$ cat config.mk
export PLATFORM = ihp-sg13g2
export DESIGN_NAME = timer_seq_flat
export DESIGN_NICKNAME = d
export VERILOG_FILES = /design/src/rtl/timer_seq_if.sv /design/src/rtl/timer_seq.sv /design/src/flat_wrapper.sv
export SDC_FILE = /design/constraint.sdc
export NUM_CORES = 1
export LEC_CHECK = 0
export BUFFER_PORTS_ARGS = -buffer_cell sg13g2_buf_2
export CAP_MARGIN = 30
export CORE_AREA = 20 20 83 86
export CTS_CLUSTER_DIAMETER = 60
export DETAILED_ROUTE_END_ITERATION = 10
export DIE_AREA = 0 0 103 106
export GPL_TIMING_DRIVEN = 0
export PLACE_DENSITY = 0.63
export SKIP_CTS_REPAIR_TIMING = 1
export SLEW_MARGIN = 20
export SYNTH_ARGS = -nofsm -noshare
export SYNTH_HDL_FRONTEND = slang
export SYNTH_SLANG_ARGS = --single-unit
export TNS_END_PERCENT = 10
$ cat constraint.sdc
create_clock -name clk -period 2.5 [get_ports clk]
set_clock_uncertainty 0.05 [all_clocks]
set_input_delay 0.5 -clock clk [delete_from_list [all_inputs] [get_ports clk]]
set_output_delay 0.5 -clock clk [all_outputs]
set_load 0.01 [all_outputs]
$ cat src/rtl/timer_seq_if.sv
// timer_seq control/status bundle.
// master drives requests, slave reports progress.
interface timer_seq_if #(
  parameter int CNT_W  = 4,
  parameter int PASS_W = 2
);
  logic              start;
  logic              abort;
  logic [CNT_W-1:0]  limit;
  logic [PASS_W-1:0] passes;
  logic              busy;
  logic              done;
  logic              aborted;
  logic [CNT_W-1:0]  cnt;
  logic [PASS_W-1:0] pass_idx;

  modport master (
    output start, abort, limit, passes,
    input  busy, done, aborted, cnt, pass_idx
  );

  modport slave (
    input  start, abort, limit, passes,
    output busy, done, aborted, cnt, pass_idx
  );
endinterface

$ cat src/rtl/timer_seq.sv
// Multi-pass sequencer: a master FSM arms a counter FSM
// once per pass and reports done/aborted pulses.
module timer_seq #(
  parameter int CNT_W  = 4,
  parameter int PASS_W = 2
) (
  input logic        clk,
  input logic        rst,
  timer_seq_if.slave tmr
);
  typedef enum logic [1:0] {
    M_IDLE, M_ARM, M_RUN, M_LAST
  } mst_e;

  typedef enum logic {
    C_S0, C_S1
  } cst_e;

  mst_e              mst_q, mst_d;
  cst_e              cst_q, cst_d;
  logic [CNT_W-1:0]  cnt_q, cnt_d;
  logic [CNT_W-1:0]  limit_q, limit_d;
  logic [PASS_W-1:0] pass_q, pass_d;
  logic [PASS_W-1:0] passes_q, passes_d;
  logic              done_q, done_d;
  logic              abrt_q, abrt_d;

  logic enter;
  logic exit_s;
  logic abort_acc;

  assign enter     = (mst_q == M_ARM);
  assign exit_s    = (cst_q == C_S1) && (cnt_q == limit_q);
  assign abort_acc = tmr.abort && (mst_q != M_IDLE);

  // Master FSM: pass sequencing, latching and result pulses.
  always_comb begin
    mst_d    = mst_q;
    pass_d   = pass_q;
    limit_d  = limit_q;
    passes_d = passes_q;
    done_d   = 1'b0;
    abrt_d   = 1'b0;
    if (abort_acc) begin
      mst_d  = M_IDLE;
      pass_d = '0;
      abrt_d = 1'b1;
    end else begin
      unique case (mst_q)
        M_IDLE: begin
          if (tmr.start) begin
            mst_d    = M_ARM;
            limit_d  = tmr.limit;
            passes_d = tmr.passes;
            pass_d   = '0;
          end
        end
        M_ARM: mst_d = M_RUN;
        M_RUN: begin
          if (exit_s) begin
            if (pass_q == passes_q) begin
              mst_d  = M_LAST;
              done_d = 1'b1;
            end else begin
              mst_d  = M_ARM;
              pass_d = pass_q + 1'b1;
            end
          end
        end
        M_LAST: mst_d = M_IDLE;
        default: mst_d = M_IDLE;
      endcase
    end
  end

  // Counter FSM: counts 0..limit once per enter strobe.
  always_comb begin
    cst_d = cst_q;
    cnt_d = cnt_q;
    if (abort_acc) begin
      cst_d = C_S0;
      cnt_d = '0;
    end else begin
      unique case (cst_q)
        C_S0: begin
          if (enter) begin
            cst_d = C_S1;
            cnt_d = '0;
          end
        end
        C_S1: begin
          if (exit_s) begin
            cst_d = C_S0;
            cnt_d = '0;
          end else begin
            cnt_d = cnt_q + 1'b1;
          end
        end
        default: begin
          cst_d = C_S0;
          cnt_d = '0;
        end
      endcase
    end
  end

  // State registers with asynchronous clear.
  always_ff @(posedge clk or posedge rst) begin
    if (rst) begin
      mst_q    <= M_IDLE;
      cst_q    <= C_S0;
      cnt_q    <= '0;
      limit_q  <= '0;
      pass_q   <= '0;
      passes_q <= '0;
      done_q   <= 1'b0;
      abrt_q   <= 1'b0;
    end else begin
      mst_q    <= mst_d;
      cst_q    <= cst_d;
      cnt_q    <= cnt_d;
      limit_q  <= limit_d;
      pass_q   <= pass_d;
      passes_q <= passes_d;
      done_q   <= done_d;
      abrt_q   <= abrt_d;
    end
  end

  assign tmr.busy     = (mst_q != M_IDLE);
  assign tmr.done     = done_q;
  assign tmr.aborted  = abrt_q;
  assign tmr.cnt      = cnt_q;
  assign tmr.pass_idx = pass_q;
endmodule

$ cat src/flat_wrapper.sv
// flat-port wrapper written by rule: the top's interface ports become plain ports
module timer_seq_flat 
#(
  parameter int CNT_W  = 4,
  parameter int PASS_W = 2
)
  (clk, rst, tmr_start, tmr_abort, tmr_limit, tmr_passes, tmr_busy, tmr_done, tmr_aborted, tmr_cnt, tmr_pass_idx);
  timer_seq_if #(.CNT_W(CNT_W), .PASS_W(PASS_W)) tmr_i ();
  input logic clk;
  input logic rst;
  input wire logic [$bits(tmr_i.start)-1:0] tmr_start;
  input wire logic [$bits(tmr_i.abort)-1:0] tmr_abort;
  input wire logic [$bits(tmr_i.limit)-1:0] tmr_limit;
  input wire logic [$bits(tmr_i.passes)-1:0] tmr_passes;
  output wire logic [$bits(tmr_i.busy)-1:0] tmr_busy;
  output wire logic [$bits(tmr_i.done)-1:0] tmr_done;
  output wire logic [$bits(tmr_i.aborted)-1:0] tmr_aborted;
  output wire logic [$bits(tmr_i.cnt)-1:0] tmr_cnt;
  output wire logic [$bits(tmr_i.pass_idx)-1:0] tmr_pass_idx;
  assign tmr_i.start = tmr_start;
  assign tmr_i.abort = tmr_abort;
  assign tmr_i.limit = tmr_limit;
  assign tmr_i.passes = tmr_passes;
  assign tmr_busy = tmr_i.busy;
  assign tmr_done = tmr_i.done;
  assign tmr_aborted = tmr_i.aborted;
  assign tmr_cnt = tmr_i.cnt;
  assign tmr_pass_idx = tmr_i.pass_idx;
  timer_seq #(.CNT_W(CNT_W), .PASS_W(PASS_W)) u_core (.clk(clk), .rst(rst), .tmr(tmr_i));
endmodule
==> out/metrics.cfg, run 1 <==
[die]
dieArea_mm2 = 0.0109
start_util_pct = 41.8
io_pins = 19
tap_cells = 0
fp.dieH_um = 106
rows = 16
coreArea_mm2 = 0.00377
die_w_um = 103

[timing]
tightest_slew_ps = 290
rsz0062_at_grt = no
slew_viol_final = 0
fin_crit_sh_pct = 56.2
final_hold_viol_count = 0
slew-limit-headroom_pct = 88.4
period_needed_ps = 1410
fanout_violations = 0
finalSetupViolCount = 0
finalSetupTns_ps = 0
fmax_mhz = 711
whs_ps = 285

[outcome]
outcome = complete, no violations

[logic_synthesis]
synthCells = 89
netlist_area_mm2 = 0.00158
synth_warnings = 1
ys_ff_latch = 17
syn_area_per_cell_um2 = 17.7
synth_cell_types = 24
synth.yosys.seq_area_share_pct = 52.8
syn_nets = 99

[power]
powerDensity_mw_per_mm2 = 401
ir_drop_v = 0.00200
power_w = 0.000732
leakage_nw = 126

[grt]
grt_max_degree = 9
top_usage_layer = Metal2
track_usage_pct = 4.05
antenna_found_initial = 0
grt_util_metal2_pct = 11.2
grt_pass1_wl_mm = 4.71
grt_pass1_vias = 730
grtUsagemetal3_pct = 5.83
grtUsagemetal4_pct = 0
overflow = 0

[clocking]
cts_buffer_depth = 2
root_buffer = buf_2
clock_latency_ps = 190
cts_tree = done
clkTransAtPathRegs_ps = 50
cts_num_sinks = 17
h-tree-depth = 2
cts_buffers = 5

[detailed_routing]
num_vias = 698
dr.pass1.iters = 4
first_iter_violations = 49
wire_per_inst_um = 23.9
drtAntennaViolNets = 0
drt_wl_total_mm = 2.83
drc = 0
vias_per_cell = 5.92

[layout]
fillers = 240
fin_nets = 127
final_util_pct = 48.3
syn_to_final_growth_pct = 15.7
drive_gt1_share_pct = 23.7
antennaDiodeCount = 0

[setup_path]
start_kind = register
arrival_ps = 860
crit_path_top_delay_cell = dfrbpq_1
path_buf_inv = 4
r2r-start = u_core.mst_q[1]
required_ps = 1950
cpLargestDelayFamily = buffers and inverters
end_kind = primary output
crit_path_frequent_cell = buf_2
slowest_delay_ps = 180
cp-startpoint = u_core.mst_q[1]
critPathKind = register to primary output
worstPathCellList = buf_2 > buf_1 > nor2_2 > inv_1 > buf_2
crit_path_max_fanout = 8

[placement]
port_buffers = 18
finalWeightedCongestion = 0.488
dp_hpwl_mm = 2.13

[run]
cap_viol_max_count = 0

[hold_path]
hp-class = register to register
min-delay-start = u_core.limit_q[3]

cells by family (layout without fill, tap and decap cells):
family                 after synthesis  count (layout)  share of synthesized area (%)
AND/OR/NAND/NOR                     38              38                           22.6
flip-flops                          17              17                           52.8
multiplexers                         6               6                           6.90
XOR/XNOR                             6               6                           5.52
AO/OA/AOI/OAI                       15              15                           9.55
buffers and inverters                7              36                           2.65
flip-flops by register name, indices dropped and copies added, names as in the netlist:
signal	cells
u_core.limit_q	4
u_core.passes_q	2
u_core.tmr.pass_idx	2
u_core.tmr.cnt	4
u_core.mst_q	2
u_core.cst_q	1
u_core.tmr.done	1
u_core.tmr.aborted	1
placed cells by master (no fill, tap or decap), types with 2 or more instances in the layout:
cell type   n
nor3_1      4
nor2b_1     2
nor2_1      5
a21o_1      4
buf_2      24
nand2_1     7
xor2_1      4
dfrbpq_1   17
o21ai_1     6
a21oi_1     5
inv_1       9
xnor2_1     2
nand4_1     2
or2_1       3
nand2b_1    2
nand3_1     5
buf_1       3
nand3b_1    2
mux2_1      6
stage by stage:
step | cells | setup WS [ps] | area (um^2)
finish | 118 | 1090 | 1820
global route | 118 | 1000 | 1820
CTS | 118 | 1090 | 1820
detailed placement | 110 | 1200 | 1760
global placement | 107 | 1220 | 1740
floorplan | 89 | 1400 | 1580
cell usage after synthesis:
master,number,share of area [%]
nand3_1,5,2.9
nor4_2,1,1.4
a21oi_1,5,2.9
dfrbpq_1,17,53
and3_1,1,0.81
inv_1,6,2.1
nand2_2,1,0.69
xor2_1,4,3.7
nor3_1,4,2.3
nand4_1,2,1.4
mux2_1,6,6.9
or2_2,1,0.69
a21o_1,4,3.2
nand2_1,7,3.2
nor2_1,5,2.3
nor2b_1,2,1.2
o21ai_1,6,3.5
buf_2,1,0.58
nand2b_1,2,1.2
and2_1,1,0.58
xnor2_1,2,1.8
nor2_2,1,0.69
nand3b_1,2,1.6
or2_1,3,1.7
area by class of cell:
cell class	count	area [um^2]	share of cell area (%)
sequential	17	833	45.7
multi-input combinational	65	702	38.5
timing repair buffer	21	185	10.1
clock buffer	5	45.4	2.49
inverter	6	32.7	1.79
clock inverter	3	16.3	0.896
buffer	1	9.07	0.498
power by group:
| group | switching, W | internal, W |
|---|---|---|
| logic | 0.0000748 | 0.0000722 |
| registers | 0.0000403 | 0.000437 |
| clock network | 0.0000637 | 0.0000433 |
| total | 0.000179 | 0.000553 |
routing by layer:
layer / routed length (um) / share of wire, %
Metal5: 0 / 0
Metal4: 16 / 0.57
Metal3: 1190 / 42
Metal2: 1620 / 57
worst paths after layout:
path | to | slack [ps] | cells past startpoint
max | tmr_busy | 1090 | 5
min | u_core.limit_q[3] | 280 | 1
max reg2reg | u_core.tmr.cnt[1] | 1320 | 7
min reg2reg | u_core.limit_q[3] | 280 | 1
max in group asynchronous | u_core.limit_q[3] | 1620 | 3
min in group asynchronous | u_core.tmr.cnt[2] | 490 | 2
Note: power is estimated with default switching activity, not from simulation.
==> inputs of run 2 (changes only) <==
--- a/config.mk
+++ b/config.mk
@@ -5,6 +5,7 @@
 export SDC_FILE = /design/constraint.sdc
 export NUM_CORES = 1
 export LEC_CHECK = 0
+export ABC_AREA = 1
 export BUFFER_PORTS_ARGS = -buffer_cell sg13g2_buf_2
 export CAP_MARGIN = 30
 export CORE_AREA = 20 20 83 86
==> constraint.sdc (replaced) <==
create_clock -name clk -period 1.3 [get_ports clk]
set_clock_uncertainty 0.05 [all_clocks]
set_input_delay 0.26 -clock clk [delete_from_list [all_inputs] [get_ports clk]]
set_output_delay 0.26 -clock clk [all_outputs]
set_load 0.01 [all_outputs]
==> run 2 against run 1 <==
Clock-buffer cell count is the same. Die area stayed put. Utilization is 0.72 points lower. First-iteration DRC count shrank 65%. Critical endpoint is now u_core.tmr.pass_idx[0]. Non-clock buffer count decreased by 2. Largest cell class unchanged. Register-to-register slack worse by 1000 ps. Sequential power grew 130%. Critical path type is now register to register. Critical path depth increased by 4. Hold slack got worse by 83 ps.
==> out/metrics.cfg, run 2 <==
[outcome]
outcome = complete, no violations

[die]
io_pins = 19  ; unchanged
die_w_um = 103  ; unchanged
fp.dieH_um = 106  ; unchanged
dieArea_mm2 = 0.0109  ; unchanged
rows = 16  ; unchanged
start_util_pct = 41.2  ; -0.53 points
tap_cells = 0  ; unchanged
coreArea_mm2 = 0.00377  ; unchanged

[clocking]
cts_tree = done
clock_latency_ps = 180  ; about the same
cts_buffers = 5  ; unchanged
cts_buffer_depth = 2  ; unchanged
root_buffer = buf_2
clkTransAtPathRegs_ps = 60  ; about the same
h-tree-depth = 2  ; unchanged
cts_num_sinks = 17  ; unchanged

[timing]
slew_viol_final = 0  ; unchanged
final_hold_viol_count = 0  ; unchanged
fmax_mhz = 1020
fin_crit_sh_pct = 75.5
fanout_violations = 0  ; unchanged
period_needed_ps = 982
finalSetupViolCount = 0  ; unchanged
slew-limit-headroom_pct = 91.0  ; +2.6 points
finalSetupTns_ps = 0  ; unchanged
tightest_slew_ps = 225  ; -64.9 ps
rsz0062_at_grt = no

[power]
powerDensity_mw_per_mm2 = 1010  ; +150%
ir_drop_v = 0.00533  ; +170%
leakage_nw = 128  ; +1.1%
power_w = 0.00181  ; +150%

[layout]
fin_nets = 128  ; +0.79%
fillers = 245  ; +2.1%
final_cell_mix = buf_2, dfrbpq_1, nor2_1
regArea_um2 = 833  ; unchanged
drive_gt1_share_pct = 33.6  ; +9.9 points
syn_to_final_growth_pct = 15.4
layout_commonest_cell = buf_2
antennaDiodeCount = 0  ; unchanged
multi_input_area_um2 = 650  ; -7.5%

[setup_path]
crit_path_max_fanout = 5  ; -3
crit_path_top_delay_cell = dfrbpq_1
critPathKind = register to register
slowest_delay_ps = 250  ; +70 ps
crit_path_frequent_cell = nand2_1
end_kind = register
arrival_ps = 1010  ; +150 ps
cpLargestDelayFamily = simple AND/OR/NAND/NOR gates
path_buf_inv = 1  ; -3
required_ps = 1330  ; -620 ps
start_kind = register
worstPathCellList = inv_8 > nand2_1 > nand3_1 > nor2b_2 > nand2_2 > nand2_2 > nand3_1 > nand2_1 > nand2_1

[logic_synthesis]
synth.yosys.seq_area_share_pct = 53.5  ; +0.68 points
synth_cell_types = 20  ; -17%
synth_most_common_cell = dfrbpq_1
syn_area_per_cell_um2 = 17.1  ; -3.4%
synth_top_area_share_pct = 53.5  ; +0.68 points
synthCells = 91  ; +2.2%
yosysTopAreaCell = dfrbpq_1
synthFlopType = dfrbpq_1
syn_nets = 101  ; +2.0%
synth.area.top_cells = dfrbpq_1, nor2_1, nand2_1
synth_common_cells = dfrbpq_1, nor2_1, nand2_1
synth_warnings = 1  ; unchanged
netlist_area_mm2 = 0.00156  ; -1.3%
ys_ff_latch = 17  ; unchanged

[detailed_routing]
drtAntennaViolNets = 0  ; unchanged
wire_per_inst_um = 19.8  ; -17%
vias_per_cell = 4.97  ; -16%
dr.pass1.iters = 4  ; unchanged
drt_wl_total_mm = 2.36  ; -17%
first_iter_violations = 17  ; -65%
drc = 0  ; unchanged
num_vias = 591  ; -15%

[grt]
grt_util_metal2_pct = 8.37  ; -2.8 points
grt_pass1_vias = 639  ; -12%
track_usage_pct = 3.33  ; -0.71 points
grtUsagemetal3_pct = 5.40  ; -0.43 points
overflow = 0  ; unchanged
top_usage_layer = Metal2
grt_max_degree = 9  ; unchanged
antenna_found_initial = 0  ; unchanged
grt_pass1_wl_mm = 3.82  ; -19%
grtUsagemetal4_pct = 0  ; unchanged

[hold_path]
hp-class = input port to register

[placement]
finalWeightedCongestion = 0.493  ; +1.0%
dp_hpwl_mm = 1.94  ; -9.1%
port_buffers = 18  ; unchanged

[run]
cap_viol_max_count = 0  ; unchanged

==> run 2: cell count changes after synthesis, moves of 4 or more <==
cell / change
nand2_1: +4
nor2_1: +7
a21o_1: -4
o21ai_1: -4
nor2_2: +6
==> run 2: metrics by stage <==
stage          hold WS, ps  area (um^2)  worst slack, ps  utilization (%)  cells
3_5_place_dp           234         1730              152             46.0    111
5_1_grt                192         1800              205             47.6    119
4_1_cts                199         1800              312             47.6    119
6_report               202         1800              318             47.6    119
2_1_floorplan          210         1560              381                -     91
3_3_place_gp           228         1720              272             45.6    109
==> run 2: cell families (layout without fill, tap and decap cells) <==
group / count (synthesis) / in the layout / share of synthesized area (%)
buffers and inverters: 10 / 38 / 4.78
XOR/XNOR: 6 / 6 / 5.59
multiplexers: 4 / 4 / 4.66
AND/OR/NAND/NOR: 47 / 47 / 27.4
flip-flops: 17 / 17 / 53.5
AO/OA/AOI/OAI: 7 / 7 / 4.08
==> run 2: final cells by class <==
type	count	area share (%)
Inverter	10	4.14
Timing Repair Buffer	20	9.90
Clock inverter	3	0.909
Sequential cell	17	46.4
Multi-Input combinational cell	64	36.2
Clock buffer	5	2.53
==> run 2: path summary, 6_finish.rpt <==
check	startpoint	cells past startpoint	end	slack [ps]
setup / recovery	u_core.tmr.cnt[0]	9	u_core.tmr.pass_idx[0]	320
hold / removal	tmr_limit[1]	3	u_core.limit_q[1]	200
setup reg to reg	u_core.tmr.cnt[0]	9	u_core.tmr.pass_idx[0]	320
hold reg to reg	u_core.mst_q[0]	1	u_core.mst_q[0]	240
max in group asynchronous	rst	4	u_core.mst_q[1]	370
min in group asynchronous	rst	2	u_core.tmr.cnt[3]	270
==> run 2: report_power, final <==
part | total (W) | internal (W) | switching (W)
sequential | 0.00108 | 0.000973 | 0.000103
clock | 0.000198 | 0.0000832 | 0.000115
combinational | 0.000541 | 0.000255 | 0.000286
==> run 2: routing by layer <==
layer	wire, um	part of all wire (%)	up-vias
Metal1	-	-	356
Metal2	1340	57	229
Metal3	999	42	6
Metal4	16	0.68	0
Metal5	0	0	-
==> run 2: worst register-to-register path, delay by kind of cell (launching register included) <==
kind / cells / stage delay [ps]
flip-flops: 1 / 250
AND/OR/NAND/NOR: 8 / 510
buffers and inverters: 1 / 50
==> inputs of run 3 (changes only) <==
--- a/config.mk
+++ b/config.mk
@@ -13,7 +13,7 @@
 export DETAILED_ROUTE_END_ITERATION = 10
 export DIE_AREA = 0 0 103 106
 export GPL_TIMING_DRIVEN = 0
-export PLACE_DENSITY = 0.63
+export PLACE_DENSITY = 0.65
 export SKIP_CTS_REPAIR_TIMING = 1
 export SLEW_MARGIN = 20
 export SYNTH_ARGS = -nofsm -noshare
==> constraint.sdc (replaced) <==
create_clock -name clk -period 0.9 [get_ports clk]
set_clock_uncertainty 0.05 [all_clocks]
set_input_delay 0.18 -clock clk [delete_from_list [all_inputs] [get_ports clk]]
set_output_delay 0.18 -clock clk [all_outputs]
set_load 0.01 [all_outputs]
==> run 3 against run 2 <==
The flow now finishes with violations (negative setup slack). Critical path depth unchanged. First-iteration DRC count increased by 29%. Combinational power up 55%. Clock power up 45%. Via count grew 3.6%. Power rose by 49%. Cell count up 4.2%. Design area grew 3.9%. Die area is the same. Routed wire length up 4.1%. Critical endpoint unchanged. Largest cell class unchanged. Highest routed layer unchanged.
==> out/metrics.cfg, run 3 (same netlist as run 2, synthesis figures left out) <==
[outcome]
outcome = finished with violations
violations = negative setup slack

[layout]
stdcell_area_mm2 = 0.00187  ; +3.9%
fin_nets = 133  ; +3.9%
antennaDiodeCount = 0  ; unchanged
final_util_pct = 49.5  ; +1.9 points
final_cells = 124  ; +4.2%
final_cell_mix = buf_2, nand2_1, nor2_1
syn_to_final_growth_pct = 19.9
layout_commonest_cell = buf_2
drive_gt1_share_pct = 42.7  ; +9.1 points

[hold_path]
hp-class = input port to register

[clocking]
clkTransAtPathRegs_ps = 50  ; about the same
cts_tree = done
clock_latency_ps = 190  ; about the same
cts_buffers = 5  ; unchanged
cts_buffer_depth = 2  ; unchanged
root_buffer = buf_2
h-tree-depth = 2  ; unchanged
cts_num_sinks = 17  ; unchanged

[power]
powerDensity_mw_per_mm2 = 1450  ; +43%
leakage_nw = 126  ; -1.2%
pwr-share-seq_pct = 58.3  ; -1.0 points
ir_drop_v = 0.00724  ; +36%
clockPowerShare_pct = 10.6  ; -0.3 points
combPwrFrac_pct = 31.1  ; +1.3 points
p_sw_w = 0.000751  ; +49%
p_sw_share_pct = 27.8  ; +0.081 points
intPower_w = 0.00195  ; +49%

[timing]
slew_viol_final = 0  ; unchanged
finalSetupViolCount = 3  ; +3
fmax_mhz = 1080  ; +6.4%
fanout_violations = 0  ; unchanged
final_hold_viol_count = 0  ; unchanged
fin_crit_sh_pct = 103  ; +27 points
whs_ps = 117  ; -85.2 ps
tightest_slew_ps = 224  ; -0.899 ps
period_needed_ps = 923  ; -58.7 ps
slew-limit-headroom_pct = 91.1  ; about the same
rsz0062_at_grt = yes
layout_setup_ws_ps = -23.4  ; -341 ps

[setup_path]
required_ps = 930  ; -400 ps
arrival_ps = 950  ; -60 ps
crit_path_max_fanout = 5  ; unchanged
critPathKind = register to register
end_kind = register
start_kind = register

[grt]
grt_max_degree = 9  ; unchanged
grt_pass1_wl_mm = 3.99  ; +4.5%
track_usage_pct = 3.51  ; +0.17 points
grt_pass1_vias = 653  ; +2.2%
antenna_found_initial = 0  ; unchanged
overflow = 0  ; unchanged

[detailed_routing]
wire_per_inst_um = 19.8  ; about the same
num_vias = 612  ; +3.6%
vias_per_cell = 4.94  ; -0.62%
dr.pass1.iters = 4  ; unchanged
drc = 0  ; unchanged
drtAntennaViolNets = 0  ; unchanged
first_iter_violations = 22  ; +5
drt_wl_total_mm = 2.45  ; +4.1%

[die]
dieArea_mm2 = 0.0109  ; unchanged
coreArea_mm2 = 0.00377  ; unchanged
tap_cells = 0  ; unchanged
die_w_um = 103  ; unchanged
fp.dieH_um = 106  ; unchanged
io_pins = 19  ; unchanged
start_util_pct = 41.2  ; unchanged
rows = 16  ; unchanged

[run]
cap_viol_max_count = 0  ; unchanged

[placement]
dpl_cell_area_mm2 = 0.00174  ; +0.10%
dp_cells = 111  ; unchanged
port_buffers = 18  ; unchanged
dp_hpwl_mm = 1.91  ; -1.4%
place_ws_ps = -170  ; -322 ps
finalWeightedCongestion = 0.493  ; -0.10%

-- run 3: routing by layer --
layer	track usage, %	part of all wire (%)	routed length (um)	vias up
Metal1	-	-	-	367
Metal3	5.00	39	967	4
Metal4	0	0.45	11	0
Metal2	9.75	60	1470	241
Metal5	0	0	0	-
-- run 3: final timing paths --
kind	cells after the start	startpoint	to	slack, ps
min	3	tmr_limit[3]	u_core.limit_q[3]	120
max in group asynchronous	4	rst	u_core.mst_q[0]	150
max reg2reg	9	u_core.tmr.cnt[0]	u_core.tmr.pass_idx[0]	-20
max	9	u_core.tmr.cnt[0]	u_core.tmr.pass_idx[0]	-20
min reg2reg	2	u_core.limit_q[3]	u_core.limit_q[3]	250
min in group asynchronous	2	rst	u_core.tmr.cnt[3]	180
-- run 3: worst max-delay path, stage by stage, from the launching register on --
cell and delay, ps:
dfrbpq_2 220, inv_8 40, nand2_1 30, nand3_1 90, nor2b_2 60, nand2_2 70
nand2_2 60, nand3_1 90, nand2_1 50, nand2_1 50
-- run 3: per-stage QoR --
stage          setup TNS, ps  power (W)
3_5_place_dp           -1490    0.00237
5_1_grt                 -598    0.00288
6_report               -61.0    0.00270
2_1_floorplan              0    0.00215
4_1_cts                 -211    0.00266
3_3_place_gp            -100    0.00234
-- run 3: power by group through the flow --
stage / Sequential (W) / Clock [W] / Combinational, W
6_report: 0.00157 / 0.000287 / 0.000839
5_1_grt: 0.00160 / 0.000333 / 0.000947
4_1_cts: 0.00156 / 0.000298 / 0.000799
3_5_place_dp: 0.00158 / 0 / 0.000794
3_3_place_gp: 0.00157 / 0 / 0.000773
2_1_floorplan: 0.00157 / 0 / 0.000580
-- run 3: area by class of cell --
cell class | count | area, um^2
fillers | 232 | 1910
flip-flops and latches | 17 | 847
multi-input cells | 64 | 659
repair buffers | 25 | 223
inverters | 10 | 76.2
clock buffers | 5 | 45.4
clock inverters | 3 | 16.3
